[src/rtl/dcache_pkg.sv]
// dcache_pkg: shared FSM encodings and address helpers
// for the direct-mapped write-back data cache.
package dcache_pkg;

    localparam logic [1:0] ST_IDLE       = 2'd0;
    localparam logic [1:0] ST_COMPARE    = 2'd1;
    localparam logic [1:0] ST_WRITE_BACK = 2'd2;
    localparam logic [1:0] ST_ALLOCATE   = 2'd3;

    function automatic int off_w(input int line_words);
        return $clog2(line_words) + 2;
    endfunction

    function automatic int idx_w(input int num_lines);
        return $clog2(num_lines);
    endfunction

    function automatic int tag_w(input int line_words, input int num_lines);
        return 32 - idx_w(num_lines) - off_w(line_words);
    endfunction

    function automatic logic [31:0] line_addr(
        input logic [31:0] a,
        input int          offw
    );
        return a & ~((32'h1 << offw) - 32'h1);
    endfunction

endpackage

[src/rtl/dcache_line_array.sv]
// dcache_line_array: per-line tag, valid, dirty and data registers.
// Combinational read by index, one full-line write per clock.
module dcache_line_array
    import dcache_pkg::*;
#(
    parameter int LINE_WORDS = 4,
    parameter int NUM_LINES  = 16,
    localparam int IDX_W     = idx_w(NUM_LINES),
    localparam int TAG_W     = tag_w(LINE_WORDS, NUM_LINES),
    localparam int LINE_BITS = 32 * LINE_WORDS
) (
    input  logic                 clk,
    input  logic                 reset,
    input  logic [IDX_W-1:0]     idx,
    output logic                 rd_valid,
    output logic                 rd_dirty,
    output logic [TAG_W-1:0]     rd_tag,
    output logic [LINE_BITS-1:0] rd_data,
    input  logic                 wr_en,
    input  logic                 wr_dirty,
    input  logic [TAG_W-1:0]     wr_tag,
    input  logic [LINE_BITS-1:0] wr_data
);

    logic [NUM_LINES-1:0] valid_q;
    logic [NUM_LINES-1:0] dirty_q;
    logic [TAG_W-1:0]     tag_q  [NUM_LINES];
    logic [LINE_BITS-1:0] data_q [NUM_LINES];

    assign rd_valid = valid_q[idx];
    assign rd_dirty = dirty_q[idx];
    assign rd_tag   = tag_q[idx];
    assign rd_data  = data_q[idx];

    // Every write leaves the line valid; only the dirty bit varies.
    always_ff @(posedge clk or posedge reset) begin
        if (reset) begin
            valid_q <= '0;
            dirty_q <= '0;
        end else if (wr_en) begin
            valid_q[idx] <= 1'b1;
            dirty_q[idx] <= wr_dirty;
        end
    end

    always_ff @(posedge clk) begin
        if (wr_en) begin
            tag_q[idx]  <= wr_tag;
            data_q[idx] <= wr_data;
        end
    end

endmodule

[src/rtl/dcache_direct_mapped.sv]
// dcache_direct_mapped: direct-mapped write-back, write-allocate cache.
// Define DCACHE_STATS_EN to add hit_count / miss_count outputs.
module dcache_direct_mapped
    import dcache_pkg::*;
#(
    parameter int LINE_WORDS = 4,
    parameter int NUM_LINES  = 16,
    localparam int OFF_W     = off_w(LINE_WORDS),
    localparam int IDX_W     = idx_w(NUM_LINES),
    localparam int TAG_W     = tag_w(LINE_WORDS, NUM_LINES),
    localparam int LINE_BITS = 32 * LINE_WORDS,
    localparam int WORD_W    = OFF_W - 2
) (
    input  logic                 clk,
    input  logic                 reset,
    input  logic                 is_input_valid,
    input  logic [31:0]          addr,
    input  logic                 mem_rw,
    input  logic [31:0]          din,
    output logic                 is_ready,
    output logic                 is_output_valid,
    output logic [31:0]          dout,
    output logic                 is_hit,
    output logic                 mem_req_valid,
    output logic                 mem_req_write,
    output logic [31:0]          mem_req_addr,
    output logic [LINE_BITS-1:0] mem_req_data,
    input  logic                 mem_req_ready,
    input  logic                 mem_resp_valid,
    input  logic [LINE_BITS-1:0] mem_resp_data
`ifdef DCACHE_STATS_EN
    ,
    output logic [31:0]          hit_count,
    output logic [31:0]          miss_count
`endif
);

    logic [1:0]  state;
    logic [31:0] req_addr;
    logic [31:0] req_din;
    logic        req_rw;
    logic        missed;
    logic        req_sent;

    logic [TAG_W-1:0]  req_tag;
    logic [IDX_W-1:0]  req_idx;
    logic [WORD_W-1:0] req_word;

    assign req_tag  = req_addr[31 -: TAG_W];
    assign req_idx  = req_addr[OFF_W +: IDX_W];
    assign req_word = req_addr[2 +: WORD_W];

    logic                 rd_valid;
    logic                 rd_dirty;
    logic [TAG_W-1:0]     rd_tag;
    logic [LINE_BITS-1:0] rd_data;
    logic                 wr_en;
    logic                 wr_dirty;
    logic [TAG_W-1:0]     wr_tag;
    logic [LINE_BITS-1:0] wr_data;

    dcache_line_array #(
        .LINE_WORDS(LINE_WORDS),
        .NUM_LINES (NUM_LINES)
    ) u_lines (
        .clk     (clk),
        .reset   (reset),
        .idx     (req_idx),
        .rd_valid(rd_valid),
        .rd_dirty(rd_dirty),
        .rd_tag  (rd_tag),
        .rd_data (rd_data),
        .wr_en   (wr_en),
        .wr_dirty(wr_dirty),
        .wr_tag  (wr_tag),
        .wr_data (wr_data)
    );

    logic                 hit;
    logic                 accept;
    logic                 in_mem;
    logic                 req_fire;
    logic                 resp_take;
    logic [31:0]          rd_word;
    logic [LINE_BITS-1:0] merged;

    assign hit      = (state == ST_COMPARE) && rd_valid
                      && (rd_tag == req_tag);
    assign accept   = is_input_valid && is_ready;
    assign in_mem   = (state == ST_WRITE_BACK)
                      || (state == ST_ALLOCATE);
    assign req_fire = mem_req_valid && mem_req_ready;
    // A response only counts once its request has been (or is being) taken.
    assign resp_take = in_mem && mem_resp_valid
                       && (req_sent || req_fire);

    always_comb begin
        rd_word = '0;
        merged  = rd_data;
        for (int w = 0; w < LINE_WORDS; w++) begin
            if (w == int'(req_word)) begin
                rd_word             = rd_data[w*32 +: 32];
                merged[w*32 +: 32]  = req_din;
            end
        end
    end

    assign is_ready        = (state == ST_IDLE);
    assign is_output_valid = hit;
    assign is_hit          = hit && !missed;
    assign dout            = (hit && !req_rw) ? rd_word : 32'h0;

    assign mem_req_valid = in_mem && !req_sent;
    assign mem_req_write = mem_req_valid
                           && (state == ST_WRITE_BACK);

    always_comb begin
        mem_req_addr = 32'h0;
        mem_req_data = '0;
        if (mem_req_valid) begin
            if (state == ST_WRITE_BACK) begin
                mem_req_addr = {rd_tag, req_idx, {OFF_W{1'b0}}};
                mem_req_data = rd_data;
            end else begin
                mem_req_addr = line_addr(req_addr, OFF_W);
            end
        end
    end

    always_comb begin
        wr_en    = 1'b0;
        wr_dirty = 1'b0;
        wr_tag   = rd_tag;
        wr_data  = rd_data;
        case (state)
            ST_COMPARE: begin
                if (hit && req_rw) begin
                    wr_en    = 1'b1;
                    wr_dirty = 1'b1;
                    wr_data  = merged;
                end
            end
            ST_WRITE_BACK: begin
                wr_en = resp_take;
            end
            ST_ALLOCATE: begin
                wr_en   = resp_take;
                wr_tag  = req_tag;
                wr_data = mem_resp_data;
            end
            default: begin
                wr_en = 1'b0;
            end
        endcase
    end

    always_ff @(posedge clk or posedge reset) begin
        if (reset) begin
            state    <= ST_IDLE;
            req_addr <= 32'h0;
            req_din  <= 32'h0;
            req_rw   <= 1'b0;
            missed   <= 1'b0;
            req_sent <= 1'b0;
        end else begin
            case (state)
                ST_IDLE: begin
                    if (accept) begin
                        req_addr <= addr;
                        req_din  <= din;
                        req_rw   <= mem_rw;
                        missed   <= 1'b0;
                        state    <= ST_COMPARE;
                    end
                end
                ST_COMPARE: begin
                    if (hit) begin
                        state <= ST_IDLE;
                    end else begin
                        missed <= 1'b1;
                        state  <= (rd_valid && rd_dirty)
                                  ? ST_WRITE_BACK : ST_ALLOCATE;
                    end
                end
                ST_WRITE_BACK: begin
                    if (req_fire) req_sent <= 1'b1;
                    if (resp_take) begin
                        req_sent <= 1'b0;
                        state    <= ST_ALLOCATE;
                    end
                end
                ST_ALLOCATE: begin
                    if (req_fire) req_sent <= 1'b1;
                    if (resp_take) begin
                        req_sent <= 1'b0;
                        state    <= ST_COMPARE;
                    end
                end
                default: state <= ST_IDLE;
            endcase
        end
    end

`ifdef DCACHE_STATS_EN
    always_ff @(posedge clk or posedge reset) begin
        if (reset) begin
            hit_count  <= 32'h0;
            miss_count <= 32'h0;
        end else if (is_output_valid) begin
            if (is_hit) hit_count  <= hit_count + 32'h1;
            else        miss_count <= miss_count + 32'h1;
        end
    end
`endif

endmodule

[config.mk]
export PLATFORM = asap7
export DESIGN_NAME = dcache_direct_mapped
export DESIGN_NICKNAME = d
export VERILOG_FILES = /design/src/rtl/dcache_pkg.sv /design/src/rtl/dcache_line_array.sv /design/src/rtl/dcache_direct_mapped.sv
export SDC_FILE = /design/constraint.sdc
export NUM_CORES = 2
export LEC_CHECK = 0
export ABC_AREA = 0
export BUFFER_PORTS_ARGS = -buffer_cell BUFx3_ASAP7_75t_R
export CELL_PAD_IN_SITES_DETAIL_PLACEMENT = 2
export CELL_PAD_IN_SITES_GLOBAL_PLACEMENT = 2
export CORE_ASPECT_RATIO = 1.5
export CORE_UTILIZATION = 45
export CORNER = BC
export CTS_CLUSTER_SIZE = 8
export DETAILED_ROUTE_END_ITERATION = 12
export PLACE_DENSITY_LB_ADDON = 0.1
export SETUP_SLACK_MARGIN = 40.0
export SYNTH_ARGS = -nofsm -noshare
export SYNTH_HDL_FRONTEND = slang
export SYNTH_SLANG_ARGS = --single-unit
[constraint.sdc]
# times in ps, capacitances in fF
create_clock -name clk -period 745 [get_ports clk]
set_input_delay 223.5 -clock clk [delete_from_list [all_inputs] [get_ports clk]]
set_output_delay 223.5 -clock clk [all_outputs]
set_load 0.5 [all_outputs]
# Word level (Yosys, flattened, before mapping)
# Memories as Yosys holds them, arrays and structs flattened.
# Cells that the tools add are included.
[totals]
ff_bits = 101
latch_bits = 0
ramBits = 2432
rom_bits = 0
input_bits = 198
out_inout_bits = 197
wordCells = 90
mem_count = 2
[memory_table]
columns = ["memory", "words", "word_bits", "rd", "rd_clocked_by_memory_dff", "write_ports", "line", "rtl"]
rows = [
  ["u_lines.data_q", 16, 128, 1, 0, 1, "dcache_line_array.sv:28", "logic [LINE_BITS-1:0] data_q [NUM_LINES];"],
  ["u_lines.tag_q", 16, 24, 1, 0, 1, "dcache_line_array.sv:27", "logic [TAG_W-1:0] tag_q [NUM_LINES];"],
]
[op_classes]
n_addsub = 0
n_mul = 0
n_div = 0
order_cmp = 2
eq_ne = 11
shifts = 0
mux = 39
bitwise = 1
reduce_logical = 27
[op_table]
columns = ["operator", "n"]
rows = [
  ["$mux W128", 3],
  ["$mux W32", 11],
  ["$pmux W128 S2", 1],
  ["$eq A24 B24 Y1", 1],
  ["$mux W24", 1],
  ["$bwmux W16", 1],
  ["$or A16 B16 Y16", 1],
  ["$logic_and A1 B1 Y1", 13],
  ["$mux W1", 12],
  ["$bmux W1 S4", 2],
  ["$mux W2", 4],
  ["$pmux W2 S4", 1],
  ["$ne A2 B2 Y1 const B", 3],
  ["$reduce_and A3 Y1", 2],
  ["$lt A4 B5 Y1 const B", 1],
  ["$demux W1 S4", 1],
  ["$eq A2 B2 Y1 const A", 2],
  ["$eq A2 B2 Y1 const B", 2],
  ["$ge A4 B1 Y1 const B", 1],
  ["$logic_not A2 Y1", 2],
  ["$pmux W1 S2", 2],
  ["$reduce_and A2 Y1", 2],
  ["$reduce_bool A2 Y1", 2],
  ["$logic_not A1 Y1", 3],
  ["5 further kinds", 6],
]

# Longest topological paths before layout
[depth]
ltp_word = 9
depth_mapped = 19
depth_no_buf = 11

# Cells and area by module
# A second synthesis with hierarchy kept.
[unflattened]
hier_cells = 13977
hier_area_um2 = 1776.835
[modules_own_cells]
columns = ["mod", "n_inst", "cells_per_inst", "area_per_inst_um2"]
rows = [
  ["dcache_line_array", 1, 12758, 1635.395],
  ["dcache_direct_mapped", 1, 1219, 141.441],
]

# Worst setup path before layout
# OpenSTA, ideal clock, no wires.
[synth_path]
path_type = "register to output"
start = "register req_addr[5]"
end = "output dout[20]"
arrival_time_ps = 358.2
t_required_ps = 521.5
path_slack_ps = 163.3
stages_incl_launch_ff = 17
path_buffers = 6
cell_sequence = "DFFASRHQNx1 BUFx6f BUFx12f BUFx6f BUFx6f NAND2x1 OA21x2 AOI211x1 OR4x1 NAND3x1 AND5x1 AND4x2 AND4x1 BUFx2 AND2x2 BUFx2 OA211x2"
[synth_between]
elab_chain_cells = 6
word_cells_on_any_way = 13
classes_between = "eq/ne (1); mux (7); reduce/logical (3); memory (2)"
[synth_lines]
columns = ["item", "line", "rtl"]
rows = [
  ["from (decl)", "dcache_direct_mapped.sv:39", "logic [31:0] req_addr;"],
  ["from (signal assigned)", "dcache_direct_mapped.sv:169", "req_addr <= addr;"],
  ["parallel branches: the longest is 3 deep, another holds $mem_v2 Z16 W24", "-", ""],
  ["$logic_and A1 B1 Y1 *", "dcache_direct_mapped.sv:88", "&& (rd_tag == req_tag);"],
  ["via is_output_valid", "dcache_direct_mapped.sv:21", "output logic is_output_valid,"],
  ["$logic_and A1 B1 Y1 *", "dcache_direct_mapped.sv:111", "assign dout = (hit && !req_rw) ? rd_word : 32'h0;"],
  ["$mux W32 *", "dcache_direct_mapped.sv:111", ""],
  ["to (decl)", "dcache_direct_mapped.sv:22", "output logic [31:0] dout,"],
]
# Mark *: on every way through the listed nets, which the timed path passes. The select of a mux whose other input is x is not followed.

# Worst setup path in the final report
[layout_path]
start = "register req_addr[4]"
end = "output dout[19]"
[layout_between]
elab_chain_cells = 6
word_cells_on_any_way = 13
classes_between = "eq/ne (1); mux (7); reduce/logical (3); memory (2)"
[layout_lines]
columns = ["item", "line"]
rows = [
  ["$mem_v2 Z16 W128 or $bmux W1 S4 (tied branches)", "-"],
  ["$mux W32 or $mux W1 (tied branches)", "dcache_direct_mapped.sv:101, dcache_line_array.sv:30"],
  ["$mux W32 or $logic_and A1 B1 Y1 (tied branches)", "dcache_direct_mapped.sv:101, dcache_direct_mapped.sv:87"],
  ["$mux W32 or $logic_and A1 B1 Y1 (tied branches)", "dcache_direct_mapped.sv:101, dcache_direct_mapped.sv:88"],
  ["$mux W32 or $logic_and A1 B1 Y1 (tied branches)", "dcache_direct_mapped.sv:101, dcache_direct_mapped.sv:111"],
  ["$mux W32 *", "dcache_direct_mapped.sv:111"],
]
# Every way passes the cells marked *; elsewhere a longest branch is shown, timed or not. The select of a mux whose other input is x is not followed.

==> results.yml <==
placement:
  dp.cells: 14380
  hpwlAfterDp_um: 38640
  io_buffer_count: 388
  gp_congestion: 0.6043
timing:
  finalCritPeriodShare_pct: 107.1
  rsz0062_at_grt: "true"
  worst_pin_slew_ps: 315.4
  finalClockSkew_ps: 13.69
  slew-limit-headroom_pct: 1.453
  period_minus_slack_ps: 798.0
  final_max_slew_viol_count: 0
  finalHoldViolCount: 0
  setup_ws_ps: -53.02
  fin_tns_setup_ps: -655.2
  setup_violations: 38
  fmax_ghz: 1.253
  holdWs_ps: 37.33
routing:
  viasPerCell: 8.987
  route.detailed.drc: 0
  wl_per_cell_um: 4.120
  drtIter0Drc: 2245
  routed_wl_um: 61550
  ant_nets: 0
  via_count: 134300
  first_pass_iters: 7
power:
  power_frac_clock_pct: 23.7
  p_switching_uw: 13210
  p_leak_uw: 1.314
  power.density_nw_per_um2: 19010
  p_sw_share_pct: 35.27
  p_int_uw: 24240
  p_total_uw: 37440
  p_comb_share_pct: 44.9
  ir_worst_vdd_mv: 5.673
  pwr-share-seq_pct: 31.4
clocking:
  cts_buffers: 358
  clockBufferDepth: 4
  h-tree-depth: 5
  root_buffer: "BUFx16f"
  hold_buffers: 0
  insertion_delay_ps: 112
  clock-sinks: 2531
  cts_tree: "done"
  clk_pin_slew_ps: 9
synth:
  synth-xor-area-share_pct: 0.08152
  synth_top_area_cell: "DFFHQNx1"
  yosysWarnings: 1
  synth_compound_area_share_pct: 28.18
  async_flop_share_pct: 3.911
  synth_cell_types: 45
  synthCells: 13950
  syn-mean-instance-area_sq_um: 0.1270
  synth_comb_area_leader: "compound AO/OA/AOI/OAI gates"
  synthTopCellsByArea: "DFFHQNx1 40%, AO21x1 15%, NOR2x1 11%"
  yosys.area.top_type_share_pct: 40.05
  ys_seq_area_share_pct: 42.17
  ys_ff_latch: 2531
  syn_area_sq_um: 1771
  yosys.area_share.simple_pct: 22.20
  synthFlopType: "DFFHQNx1"
  yosys.area_share.adder_pct: 0
grt:
  grt_usage_pct: 16.84
  grt_pass1_wl_um: 84680
  grt_max_degree: 97
  grt_overflow: 0
  grt_pass1_vias: 126300
critical_path:
  cp.arrival_ps: 575
  worstSetupPathType: "reg -> out"
  end_kind: "output pin"
  crit_path_top_delay_cell: "OA211x2"
  cp_cell_sequence: "BUFx6f -> INVx13 -> BUFx10 -> BUFx6f -> OA211x2 -> OR3x1 -> AND3x1 -> OR3x1 -> OA211x2 -> AO21x1 -> AND2x2 -> BUFx3"
  crit_buf_inv: 5
  cp.required_ps: 522
  worst-r2r-setup-slack_ps: 114
  start_kind: "flop"
  critPathMaxStageDelay_ps: 70
  cp_top_family: "compound AO/OA/AOI/OAI gates"
  path_max_fanout: 51
die:
  die_area_sq_um: 4195
  num_rows: 284
  die_w_um: 53.22
  core_sq_um: 3921
  start_util_pct: 45.15
  die_h_um: 78.82
  io_pins: 395
cells_and_area:
  n_antenna_cell: 0
  drive_gt1_share_pct: 29.16
  fin_util_pct: 50.24
  layoutNonFillerInstCount: 14940
  final_nets: 14240
  fill_cells: 24370
  area_delta_synth_final_pct: 11.26
job:
  maxCapViolations: 0
worst_hold_path:
  min_path_type: "reg -> reg"
outcome:
  status: "finished with violations"
  violations: "negative setup slack"
power groups by stage:
stage | Sequential, uW | Clock [uW] | Combinational (uW)
finish | 11700 | 8870 | 16800
global route | 11900 | 9100 | 17300
CTS | 11700 | 8890 | 16400
detailed placement | 11900 | 0 | 15800
global placement | 11800 | 0 | 15600
floorplan | 11600 | 0 | 13300
routing by layer:
| metal | GRT usage (%) | vias to the layer above | wire length, um |
|---|---|---|---|
| M1 | - | 46740 | - |
| M2 | 37.19 | 78890 | 22290 |
| M3 | 36.56 | 7708 | 31230 |
| M4 | 4.825 | 922 | 6508 |
| M5 | 2.823 | 10 | 1491 |
| M6 | 0.04571 | 4 | 8 |
| M7 | 0.08603 | - | 22 |
cell families (layout without fill, tap and decap cells):
family,after synthesis,count (layout)
xor+xnor,9,9
simple gates,4459,4461
other cells,2,103
buf+inv,1844,1881
flops,2531,2531
compound gates,5101,5101
layout by cell type (no fill, tap or decap), types with 5 or more instances in the layout:
cell type    instances
AND2x2             777
AND2x4              49
AND3x1             155
AND4x1              63
AND4x2              47
AO21x1            2994
AOI211x1             9
AOI21x1             18
AOI22x1             19
BUFx10               6
BUFx12f             49
BUFx16f             46
BUFx2               29
BUFx24             336
BUFx3              728
BUFx4f              19
BUFx6f             160
BUFx8               13
CKINVDCx12           5
DFFASRHQNx1         99
DFFHQNx1          2432
INVx1              470
INVx8                5
NAND2x1            533
NAND2x2              8
NOR2x1            2266
OA211x2            484
OA21x2             990
OA22x2             133
OA33x2              12
OAI21x1            427
OR2x2              148
OR3x1              356
OR3x2                9
OR4x1               19
TIEHIx1             99
XNOR2x2              5
flip-flops by register name, indices dropped and copies added, names as in the netlist:
signal,count
u_lines.valid_q,16
u_lines.tag_q,384
req_din,32
req_sent,1
u_lines.dirty_q,16
missed,1
u_lines.data_q,2048
req_rw,1
state,2
req_addr,30
worst paths after layout:
| check | start | to | depth (start not counted) |
|---|---|---|---|
| setup reg to reg | req_addr[5] | u_lines.data_q[13][49] | 17 |
| hold / removal | u_lines.tag_q[5][23] | u_lines.tag_q[5][23] | 1 |
| max in group asynchronous | reset | req_din[10] | 3 |
| hold reg to reg | u_lines.tag_q[5][23] | u_lines.tag_q[5][23] | 1 |
| min in group asynchronous | reset | req_din[4] | 2 |
| setup / recovery | req_addr[4] | dout[19] | 12 |
area by class of cell:
cell class	count	area, sq um	area share, %
clock inverters	10	2.624	0.1332
clock buffers	398	159.7	8.105
repair inverters	2	0.2770	0.01406
tie cells	103	4.505	0.2287
multi-input cells	9571	899.5	45.66
repair buffers	993	110.3	5.599
inverters	478	21.37	1.085
well taps	854	24.90	1.264
flip-flops and latches	2531	746.7	37.91
cells in the mapped netlist (2+ instances only):
library cell / count
AND3x1: 163
AOI211x1: 9
OA33x2: 12
BUFx3: 117
DFFHQNx1: 2432
OA22x2: 133
OA21x2: 990
NOR3x1: 3
XNOR2x2: 5
OAI22x1: 2
AND5x1: 3
DFFASRHQNx1: 99
AND2x2: 827
BUFx4f: 29
AOI21x1: 18
AO221x1: 2
NAND2x1: 540
INVx1: 477
OA211x2: 484
AO211x2: 2
BUFx6f: 92
AO32x1: 3
XOR2x2: 4
AOI22x1: 19
NAND3x1: 5
OR2x2: 149
OR4x1: 19
NOR2x1: 2269
OR5x1: 2
OAI21x1: 427
BUFx2: 1127
AND4x1: 109
AO21x1: 2997
OR3x1: 366
per-stage QoR:
stage | setup slack, ps | area [sq um]
2_1_floorplan | 163.3 | 1775
3_3_place_gp | 46.72 | 1772
3_5_place_dp | 46.86 | 1772
4_1_cts | -18.64 | 1957
5_1_grt | -63.78 | 1970
6_report | -53.02 | 1970
what timing repair did:
action	4_1_cts	5_1_grt
pin swaps	63	79
endpoints found under the setup margin	149	91
gates resized for setup	288	163
cloned	23	17
setup buffers	83	33
No activity file was read; power rests on OpenSTA's default activity.
